$ cat config.mk
export PLATFORM = ihp-sg13g2
export DESIGN_NAME = piece_queue
export DESIGN_NICKNAME = d
export VERILOG_FILES = /design/src/rtl/tetris_pkg.sv /design/src/rtl/piece_bag.sv /design/src/rtl/piece_queue.sv
export SDC_FILE = /design/constraint.sdc
export NUM_CORES = 1
export LEC_CHECK = 0
export BUFFER_PORTS_ARGS = -buffer_cell sg13g2_buf_4
export CORE_MARGIN = 20
export CORE_UTILIZATION = 27
export CTS_CLUSTER_DIAMETER = 60
export DETAILED_ROUTE_END_ITERATION = 7
export PLACE_DENSITY = 0.46
export SYNTH_ARGS = -nofsm -noshare
export SYNTH_HDL_FRONTEND = slang
export SYNTH_SLANG_ARGS = --single-unit
$ cat constraint.sdc
create_clock -name clk -period 5 [get_ports clk]
set_input_delay 0.5 -clock clk [delete_from_list [all_inputs] [get_ports clk]]
set_output_delay 0.5 -clock clk [all_outputs]
set_load 0.02 [all_outputs]
$ cat src/rtl/tetris_pkg.sv
// Shared Tetris definitions: piece-id constants, the shape ROM, LFSR
// constants and small arithmetic helpers used by the piece queue, the
// game-step logic and the rotate stage.
//   shape_rom(id) : 4x4 row-major shape, index 0 = top-left cell.
//   wrap7(v)      : v mod 7 for v in 0..13.
//   popcount7(m)  : number of set bits in a 7-bit bag mask.
//   lfsr_step(s)  : one step of the 16-bit right-shift Galois LFSR.
package tetris_pkg;

  localparam int unsigned NUM_PIECES = 7;
  localparam logic [15:0] LFSR_TAPS  = 16'hB400;

  localparam logic [2:0] PIECE_I = 3'd0;
  localparam logic [2:0] PIECE_L = 3'd1;
  localparam logic [2:0] PIECE_J = 3'd2;
  localparam logic [2:0] PIECE_Z = 3'd3;
  localparam logic [2:0] PIECE_S = 3'd4;
  localparam logic [2:0] PIECE_T = 3'd5;
  localparam logic [2:0] PIECE_O = 3'd6;

  typedef enum logic [0:0] {
    ST_FILL  = 1'b0,
    ST_READY = 1'b1
  } queue_state_e;

  // Literals are written left-to-right as cells 0..15, which matches the
  // ascending [0:15] range of the return value.
  function automatic logic [0:15] shape_rom(input logic [2:0] id);
    logic [0:15] shape;
    case (id)
      PIECE_I: shape = 16'b0100_0100_0100_0100;
      PIECE_L: shape = 16'b0000_0111_0100_0000;
      PIECE_J: shape = 16'b0000_1110_0010_0000;
      PIECE_Z: shape = 16'b0000_1100_0110_0000;
      PIECE_S: shape = 16'b0000_0110_1100_0000;
      PIECE_T: shape = 16'b0000_1110_0100_0000;
      PIECE_O: shape = 16'b0000_0110_0110_0000;
      default: shape = 16'b0000_0000_0000_0000;
    endcase
    return shape;
  endfunction

  function automatic logic [2:0] wrap7(input logic [3:0] v);
    return (v >= 4'd7) ? 3'(v - 4'd7) : v[2:0];
  endfunction

  function automatic logic [2:0] popcount7(input logic [6:0] m);
    logic [2:0] c;
    c = 3'd0;
    for (int i = 0; i < 7; i++) begin
      c = c + {2'b00, m[i]};
    end
    return c;
  endfunction

  function automatic logic [15:0] lfsr_step(input logic [15:0] s);
    return {1'b0, s[15:1]} ^ (s[0] ? LFSR_TAPS : 16'h0000);
  endfunction

endpackage

$ cat src/rtl/piece_bag.sv
// 7-bag randomiser. Owns the free-running LFSR, the bag mask of undrawn
// pieces, the draw search and the remaining-piece count.
//   clk, rst_n : clock, asynchronous active-low reset
//   draw_en    : consume draw_id this cycle
//   restart    : refill the bag (LFSR keeps running)
//   draw_id    : piece that would be drawn this cycle (combinational)
//   bag_left   : pieces still undrawn in the current bag
module piece_bag
  import tetris_pkg::*;
#(
  parameter logic [15:0] LFSR_SEED = 16'hACE1
) (
  input  logic       clk,
  input  logic       rst_n,
  input  logic       draw_en,
  input  logic       restart,
  output logic [2:0] draw_id,
  output logic [2:0] bag_left
);

  // An all-zero Galois LFSR would lock up, so a zero seed is promoted to 1.
  localparam logic [15:0] SEED_EFF = (LFSR_SEED == 16'h0000) ? 16'h0001 : LFSR_SEED;

  logic [15:0] lfsr_q;
  logic [6:0]  mask_q;
  logic [2:0]  bag_left_q;
  logic [2:0]  cand_s;
  logic [2:0]  idx_s;
  logic [2:0]  pick_s;
  logic        found_s;
  logic        hit_s;
  logic [6:0]  mask_clr_s;
  logic [6:0]  mask_d;

  // Draw search: first id still in the bag, scanning upward from the LFSR candidate.
  always_comb begin
    cand_s  = (lfsr_q[2:0] == 3'd7) ? 3'd0 : lfsr_q[2:0];
    pick_s  = cand_s;
    found_s = 1'b0;
    idx_s   = 3'd0;
    hit_s   = 1'b0;
    for (int i = 0; i < NUM_PIECES; i++) begin
      idx_s   = wrap7({1'b0, cand_s} + 4'(i));
      hit_s   = !found_s && mask_q[idx_s];
      pick_s  = hit_s ? idx_s : pick_s;
      found_s = found_s | hit_s;
    end
    mask_clr_s = mask_q & ~(7'b000_0001 << pick_s);
    // The last piece of a bag refills it on the same draw, so the mask is never empty.
    mask_d = (mask_clr_s == 7'h00) ? 7'h7F : mask_clr_s;
  end

  // LFSR advances every cycle; bag state changes only on restart or a draw.
  always_ff @(posedge clk or negedge rst_n) begin
    if (!rst_n) begin
      lfsr_q     <= SEED_EFF;
      mask_q     <= 7'h7F;
      bag_left_q <= 3'd7;
    end else begin
      lfsr_q <= lfsr_step(lfsr_q);
      if (restart) begin
        mask_q     <= 7'h7F;
        bag_left_q <= 3'd7;
      end else if (draw_en) begin
        mask_q     <= mask_d;
        bag_left_q <= popcount7(mask_d);
      end
    end
  end

  assign draw_id  = pick_s;
  assign bag_left = bag_left_q;

endmodule

$ cat src/rtl/piece_queue.sv
// Next-piece queue for the game-step logic: a head piece plus a preview list,
// fed from a 7-bag randomiser and refilled one piece per take.
//   clk, rst_n  : clock, asynchronous active-low reset
//   take        : consume the head piece (ignored until piece_valid)
//   restart     : flush queue and bag for a new game (wins over take)
//   piece_valid : head entry valid
//   piece_id    : head piece id 0..6
//   piece_shape : head shape, cell 0 = top-left
//   preview_ids : preview entry k at bits [3k+2:3k], entry 0 next after head
//   bag_left    : pieces still undrawn in the current bag
module piece_queue
  import tetris_pkg::*;
#(
  parameter int unsigned PREVIEW_DEPTH = 3,
  parameter logic [15:0] LFSR_SEED     = 16'hACE1
) (
  input  logic                       clk,
  input  logic                       rst_n,
  input  logic                       take,
  input  logic                       restart,
  output logic                       piece_valid,
  output logic [2:0]                 piece_id,
  output logic [0:15]                piece_shape,
  output logic [3*PREVIEW_DEPTH-1:0] preview_ids,
  output logic [2:0]                 bag_left
);

  localparam int unsigned DEPTH = PREVIEW_DEPTH + 1;
  localparam int unsigned CW    = $clog2(DEPTH + 1);

  queue_state_e  state_q;
  logic [CW-1:0] count_q;
  logic [2:0]    slots_q [DEPTH];
  logic          valid_q;
  logic [0:15]   shape_q;
  logic          draw_en_s;
  logic [2:0]    draw_id_s;

  piece_bag #(
    .LFSR_SEED (LFSR_SEED)
  ) u_bag (
    .clk      (clk),
    .rst_n    (rst_n),
    .draw_en  (draw_en_s),
    .restart  (restart),
    .draw_id  (draw_id_s),
    .bag_left (bag_left)
  );

  // A draw is consumed on every FILL cycle and on each accepted take; never on restart.
  always_comb begin
    draw_en_s = 1'b0;
    if (restart) begin
      draw_en_s = 1'b0;
    end else begin
      case (state_q)
        ST_FILL:  draw_en_s = 1'b1;
        ST_READY: draw_en_s = take;
        default:  draw_en_s = 1'b0;
      endcase
    end
  end

  // Queue FSM: fill slots in order, then shift on take with the new draw at the tail.
  always_ff @(posedge clk or negedge rst_n) begin
    if (!rst_n) begin
      state_q <= ST_FILL;
      count_q <= '0;
      valid_q <= 1'b0;
      shape_q <= 16'h0000;
      for (int k = 0; k < int'(DEPTH); k++) begin
        slots_q[k] <= 3'd0;
      end
    end else if (restart) begin
      state_q <= ST_FILL;
      count_q <= '0;
      valid_q <= 1'b0;
      shape_q <= 16'h0000;
      for (int k = 0; k < int'(DEPTH); k++) begin
        slots_q[k] <= 3'd0;
      end
    end else begin
      case (state_q)
        ST_FILL: begin
          for (int k = 0; k < int'(DEPTH); k++) begin
            if (count_q == CW'(k)) begin
              slots_q[k] <= draw_id_s;
            end
          end
          // Shape tracks slot 0 so it is always in step with piece_id.
          if (count_q == '0) begin
            shape_q <= shape_rom(draw_id_s);
          end
          count_q <= count_q + CW'(1);
          if (count_q == CW'(DEPTH - 1)) begin
            state_q <= ST_READY;
            valid_q <= 1'b1;
          end
        end
        ST_READY: begin
          if (take) begin
            for (int k = 0; k < int'(DEPTH) - 1; k++) begin
              slots_q[k] <= slots_q[k+1];
            end
            slots_q[DEPTH-1] <= draw_id_s;
            shape_q          <= shape_rom(slots_q[1]);
          end
        end
        default: begin
          state_q <= ST_FILL;
          count_q <= '0;
          valid_q <= 1'b0;
        end
      endcase
    end
  end

  assign piece_valid = valid_q;
  assign piece_id    = slots_q[0];
  assign piece_shape = shape_q;

  for (genvar g = 0; g < PREVIEW_DEPTH; g++) begin : g_preview
    assign preview_ids[3*g +: 3] = slots_q[g+1];
  end

endmodule
==> metrics.csv, run 1 <==
metric,value,unit
status,"finished, final reports clean",
Hold Crit Start,u_bag.lfsr_q[9]$_DFF_PN0_,
simple-gate share of the synthesized area,0.280,
final period utilization,0.774,
largest net degree at the start of global routing,9,
worst-path maximum fanout,8,
CP max stage delay,0.41,ns
Logic pwr share,0.177,
Port Buffers,28,
Final GP Congestion,0.498,
I/O pins,36,
setup repair bufs after CTS,0,
Final Hold Viols,0,
Core Footprint,25800,um^2
synth top area cells,"dfrbpq_1, o21ai_1, nand2_1",
CP endpoint kind,register,
most frequent cell after synthesis,o21ai_1,
clk sink count,51,
"Reg clk slew, reported paths",0.03,ns
crit path to,u_bag.bag_left[1]$_DFFE_PN1P_,
Register-to-Register Path Depth,19,
reg2reg start,u_bag.lfsr_q[2]$_DFF_PN0_,
vias in the first global route,3839,
Critical Path Start,u_bag.lfsr_q[2]$_DFF_PN0_,
CTS H-tree depth,3,
CTS max path bufs,2,
register area share after synthesis,0.350,
area share of the largest cell type after synthesis,0.350,
mux cell area share after synthesis,0.0414,
total leakage power,1160,nW
overall routed net length,15800,um
initial core utilization,0.277,
Yosys warnings,1,
share of cells above drive strength 1,0.0986,
nets@finish,559,
via density per instance,6.86,
Total GRT Usage,0.0510,
Iter 0 DRT Violations,246,
Sw Pwr,0.000227,W
Cell Int Power,0.000797,W
global-route wire length before repair,24900,um
CTS buffer count,9,
Tap Count,0,
WS Path Type,reg2reg,
post-route ant nets,0,
max-fanout violation count,0,
Finished Core Util,0.296,
setup tns final,0,ns
Mapped Area,7140,um^2
cts hold-fix bufs,0,
Fin Clk Skew,0.00365,ns
DR WL/cell,28.4,um
Die X,203,um
min cycle time layout,3.87,ns
r2r setup slk,1.13,ns
DIE AREA,41100,um^2
WP data required,5.06,ns
total grt overflow,0,
post-detail-place hpwl,12500,um
actual slew at the worst max-slew pin,0.367,ns
pwr dens,135,nW/um^2
FP Rows,42,
Max Freq,258,MHz
Reg2Reg Capture Point,u_bag.bag_left[1]$_DFFE_PN1P_,
slowest CP cell,a221oi_1,
CTS tree,done,
Root Buffer,buf_8,
count of cell types in the netlist,39,
compound-cell area share of the yosys netlist,0.200,
Slew Limit Fails,0,
max_slew headroom,0.854,
synthesis-to-layout area growth,6.61,%
most common library cells after synthesis,"o21ai_1, dfrbpq_1, nand2_1",
Clock Power Share,0.233,
number of diodes,0,
Synth area leader,dfrbpq_1,
Hold Slack,0.195,ns
Cells after Synth,512,
Setup-failing EPs final,0,
routed via count,3826,
worst-path cell chain,"buf_1, buf_1, buf_1, xnor2_1, nand2_1, nand4_1, a221oi_1, nand2_1, nor4_2, a221oi_1, buf_1, or3_1, o21ai_1, a221oi_1, xnor2_1, xor2_1, nand3b_1, a21o_1, nand3_1",
Crit path arrival time,3.93,ns
Synth Register Bits,51,
syn_area_per_cell,13.9,um^2
Worst path most repeated cell,buf_1,
max_cap viols,0,
clock latency on the worst-skew pair,0.17,ns
main combinational cell family by area after synthesis,simple AND/OR/NAND/NOR gates,
die height,203,um
post-CTS resize count,0,
"Top FF cell, synth",dfrbpq_1,
Hold Crit Class,reg2reg,
# DRC,0,
drt first pass iters,4,
xor and xnor area share after synthesis,0.0264,
antenna violations before repair,0,
RSZ-0062 raised after global routing,false,
switching part of the total,0.221,
Sequential Power Share,0.589,
CP startpoint kind,register,
worst vdd ir,0.945,mV
[cells by family after synthesis]
logic type                Yosys count
buffers and inverters              78
AOI/OAI and AO/OA                 137
xor gates and xnor gates           13
other                               1
and+or+nand+nor                   218
muxes                              14
DFF                                51
[routing by layer]
metal / global-route usage / share of wire / wire length, um / vias up
Metal1: - / - / - / 1913
Metal2: 0.128 / 0.50 / 7870 / 1794
Metal3: 0.0812 / 0.45 / 7190 / 119
Metal4: 0 / 0.048 / 765 / 0
Metal5: 0 / 0 / 0 / -
[how the worst min path moves through the flow]
stage / cells after the start / to
final: 0 / u_bag.lfsr_q[8]$_DFF_PN0_
after global routing: 0 / u_bag.lfsr_q[8]$_DFF_PN0_
after CTS: 0 / u_bag.lfsr_q[8]$_DFF_PN0_
after detailed placement: 0 / u_bag.lfsr_q[6]$_DFF_PN1_
after global placement: 0 / u_bag.lfsr_q[8]$_DFF_PN0_
after floorplan: 0 / u_bag.lfsr_q[2]$_DFF_PN0_
[critical path: cells and delay by family (launching register included)]
family | cells | cell delay, ns
compound gates | 5 | 1.00
xor+xnor | 3 | 0.65
buf+inv | 4 | 0.75
flops | 1 | 0.23
simple gates | 7 | 1.14
[stage by stage]
stage / instance area (um^2) / total power [W] / instances / setup WS [ns]
global route: 7610 / 0.00107 / 558 / 0.801
floorplan: 7180 / 0.000722 / 518 / 2.29
finish: 7610 / 0.00103 / 558 / 1.13
detailed placement: 7370 / 0.000792 / 544 / 1.27
global placement: 7370 / 0.000793 / 544 / 1.35
CTS: 7610 / 0.00103 / 558 / 1.21
[area by class of cell]
type | instances | area, um^2
clock inverters | 5 | 27.2
inverters | 27 | 149
repair buffers | 77 | 762
fillers | 1790 | 18100
clock buffers | 9 | 212
multi-input cells | 382 | 3910
tie cells | 7 | 50.8
flip-flops and latches | 51 | 2500
[registers in the layout, summed over array words and instances, names as in the netlist]
signal / cells
count_q: 3
piece_id: 3
piece_shape: 8
piece_valid: 1
preview_ids: 9
state_q: 1
u_bag.bag_left: 3
u_bag.lfsr_q: 16
u_bag.mask_q: 7
[layout by cell type (no fill, tap or decap)]
cell type  instances
o21ai_1           54
nand2_1           51
dfrbpq_1          51
buf_1             49
nor2_1            33
inv_1             31
a21oi_1           28
buf_4             28
nand3_1           21
a22oi_1           21
nor3_1            20
a21o_1            20
and2_1            18
nand2b_1          16
a221oi_1          13
mux2_1            11
xnor2_1           10
nand4_1           10
buf_8              9
and3_1             8
nor2b_1            7
tielo              7
nor2b_2            6
or2_1              6
and4_1             6
nand3b_1           4
xor2_1             3
nor2_2             3
nor4_1             2
mux4_1             2
nor4_2             2
nand2_2            2
nor3_2             2
inv_2              1
a21oi_2            1
mux2_2             1
or3_1              1
[power by group through the flow]
stage	Sequential (W)	Clock (W)	Combinational [W]
3_5_place_dp	0.000610	0	0.000182
4_1_cts	0.000605	0.000246	0.000183
6_report	0.000604	0.000239	0.000182
5_1_grt	0.000608	0.000262	0.000200
3_3_place_gp	0.000609	0	0.000184
2_1_floorplan	0.000612	0	0.000110
(Power assumes the default switching activity.)
==> inputs of run 2 (changes only) <==
- PLACE_DENSITY: 0.46 -> 0.47
- clock period: 5 -> 3.35 ns (I/O delays scaled with it)
==> metrics.csv, run 2 (same netlist as run 1, synthesis figures left out) <==
metric,value,unit
number of diodes,0,
pwr dens,197,nW/um^2
CTS H-tree depth,3,
clk sink count,51,
Metal3 WL,7260,um
Largest Register,u_bag.lfsr_q,
Tap Count,0,
CP startpoint kind,register,
Port Buffers,28,
actual slew at the worst max-slew pin,0.330,ns
WP data required,3.40,ns
initial core utilization,0.277,
status,"finished, final reports clean",
CTS max path bufs,2,
Crit path arrival time,3.18,ns
max_cap viols,0,
Hold Crit Start,u_bag.lfsr_q[9]$_DFF_PN0_,
CP max stage delay,0.22,ns
WS Path Type,reg2reg,
CP endpoint kind,register,
synthesis-to-layout area growth,9.05,%
total grt overflow,0,
fillcell total,1777,
routed via count,3991,
max reg flops,16,
Hold Path Sink,u_bag.lfsr_q[8]$_DFF_PN0_,
Metal4 wire length,942,um
Reg2Reg Capture Point,u_bag.bag_left[1]$_DFFE_PN1P_,
vias in the first global route,3877,
post-route ant nets,0,
global-route wire length before repair,25100,um
share of cells above drive strength 1,0.116,
DIE AREA,41100,um^2
# DRC,0,
FP Rows,42,
via density per instance,6.89,
die height,203,um
max_slew headroom,0.868,
Slew Limit Fails,0,
Fin Clk Skew,0.00532,ns
most frequent cells in the layout,"buf_1, o21ai_1, nand2_1, dfrbpq_1, nor2_1",
drt first pass iters,4,
I/O pins,36,
final period utilization,0.933,
overall routed net length,16200,um
worst vdd ir,4.08,mV
Post-Layout Inst Area,7790,um^2
Root Buffer,buf_8,
Hold Crit Class,reg2reg,
worst hold stages,0,
antenna violations before repair,0,
clock latency on the worst-skew pair,0.17,ns
Register-to-Register Path Depth,19,
Total GRT Usage,0.0517,
Die X,203,um
worst-path maximum fanout,8,
total leakage power,1150,nW
worst-path cell chain,"buf_1, buf_2, mux2_1, a221oi_1, nor4_2, buf_2, and2_1, and4_1, mux2_1, mux2_2, nor2_2, o21ai_1, a221oi_1, xnor2_1, buf_1, a221oi_1, o21ai_1, a21o_1, nand3_1",
r2r setup slk,0.22,ns
Core Footprint,25800,um^2
Final GP Congestion,0.507,
setup tns final,0,ns
Final Hold Viols,0,
cts hold-fix bufs,0,
Max Freq,320,MHz
Metal2 Wirelength,7950,um
slowest CP cell,a221oi_1,
DR WL/cell,27.9,um
max-fanout violation count,0,
Iter 0 DRT Violations,318,
Setup-failing EPs final,0,
reg2reg start,u_bag.lfsr_q[2]$_DFF_PN0_,
"Reg clk slew, reported paths",0.03,ns
CTS tree,done,
Worst path most repeated cell,a221oi_1,
nets@finish,580,
post-detail-place hpwl,12800,um
"commonest non-fill, non-tap cell in the layout",buf_1,
largest net degree at the start of global routing,9,
min cycle time layout,3.13,ns
Post-DP Area,7440,um^2
CTS buffer count,9,
==> run 2: changes by cell type in the layout (fill, tap and decap cells not counted) <==
cell   change
buf_1      +9
buf_2     +12
==> run 2: final cells by class <==
| type | count | area [um^2] | share of cell area |
|---|---|---|---|
| Sequential cell | 51 | 2500 | 0.321 |
| Clock inverter | 5 | 27.2 | 0.00350 |
| Tie cell | 7 | 50.8 | 0.00653 |
| Clock buffer | 9 | 212 | 0.0273 |
| Inverter | 27 | 149 | 0.0191 |
| Multi-Input combinational cell | 382 | 3910 | 0.502 |
| Timing Repair Buffer | 98 | 936 | 0.120 |
==> run 2: worst max-delay path: cells and delay by family, from the launching register on <==
family,cells,cell delay [ns]
AO/OA/AOI/OAI,6,1.01
buffers and inverters,4,0.61
AND/OR/NAND/NOR,5,0.50
multiplexers,3,0.49
flip-flops,1,0.21
XOR/XNOR,1,0.19
==> run 2: how the worst max path moves through the flow <==
stage	startpoint	cells past startpoint	to	slack (ns)
2_1_floorplan	u_bag.lfsr_q[0]$_DFF_PN1_	19	u_bag.bag_left[1]$_DFFE_PN1P_	0.64
3_3_place_gp	u_bag.lfsr_q[2]$_DFF_PN0_	17	u_bag.bag_left[1]$_DFFE_PN1P_	0.16
3_5_place_dp	u_bag.lfsr_q[0]$_DFF_PN1_	17	u_bag.bag_left[1]$_DFFE_PN1P_	0.20
4_1_cts	u_bag.lfsr_q[0]$_DFF_PN1_	17	u_bag.bag_left[1]$_DFFE_PN1P_	0.17
5_1_grt	u_bag.lfsr_q[2]$_DFF_PN0_	19	u_bag.bag_left[1]$_DFFE_PN1P_	-0.008
6_report	u_bag.lfsr_q[2]$_DFF_PN0_	19	u_bag.bag_left[1]$_DFFE_PN1P_	0.22
==> run 2: repair_timing <==
action                                  4_1_cts  5_1_grt
setup buffers                                 0       12
resized for setup                             0        6
endpoints found under the setup margin        0        9
==> run 2: report_power, final <==
group          internal (W)  switching (W)  total [W]
registers          0.000875      0.0000295   0.000905
clock network      0.000202       0.000147   0.000351
logic              0.000119       0.000159   0.000278
total               0.00120       0.000336    0.00153
==> run 2: layer usage <==
layer	vias up	global-route usage	part of all wire
Metal5	-	0.000421	0.0019
Metal4	2	0.00236	0.058
Metal3	169	0.0835	0.45
Metal2	1878	0.125	0.49
Metal1	1942	-	-
==> run 2: per-stage QoR <==
stage	power [W]	std cells	setup WS, ns	utilization	hold WS (ns)
floorplan	0.00108	518	0.636	-	0.184
global placement	0.00118	553	0.160	0.289	0.186
detailed placement	0.00118	553	0.197	0.289	0.184
CTS	0.00154	567	0.174	0.298	0.197
global route	0.00160	579	-0.00840	0.302	0.203
finish	0.00153	579	0.223	0.302	0.194
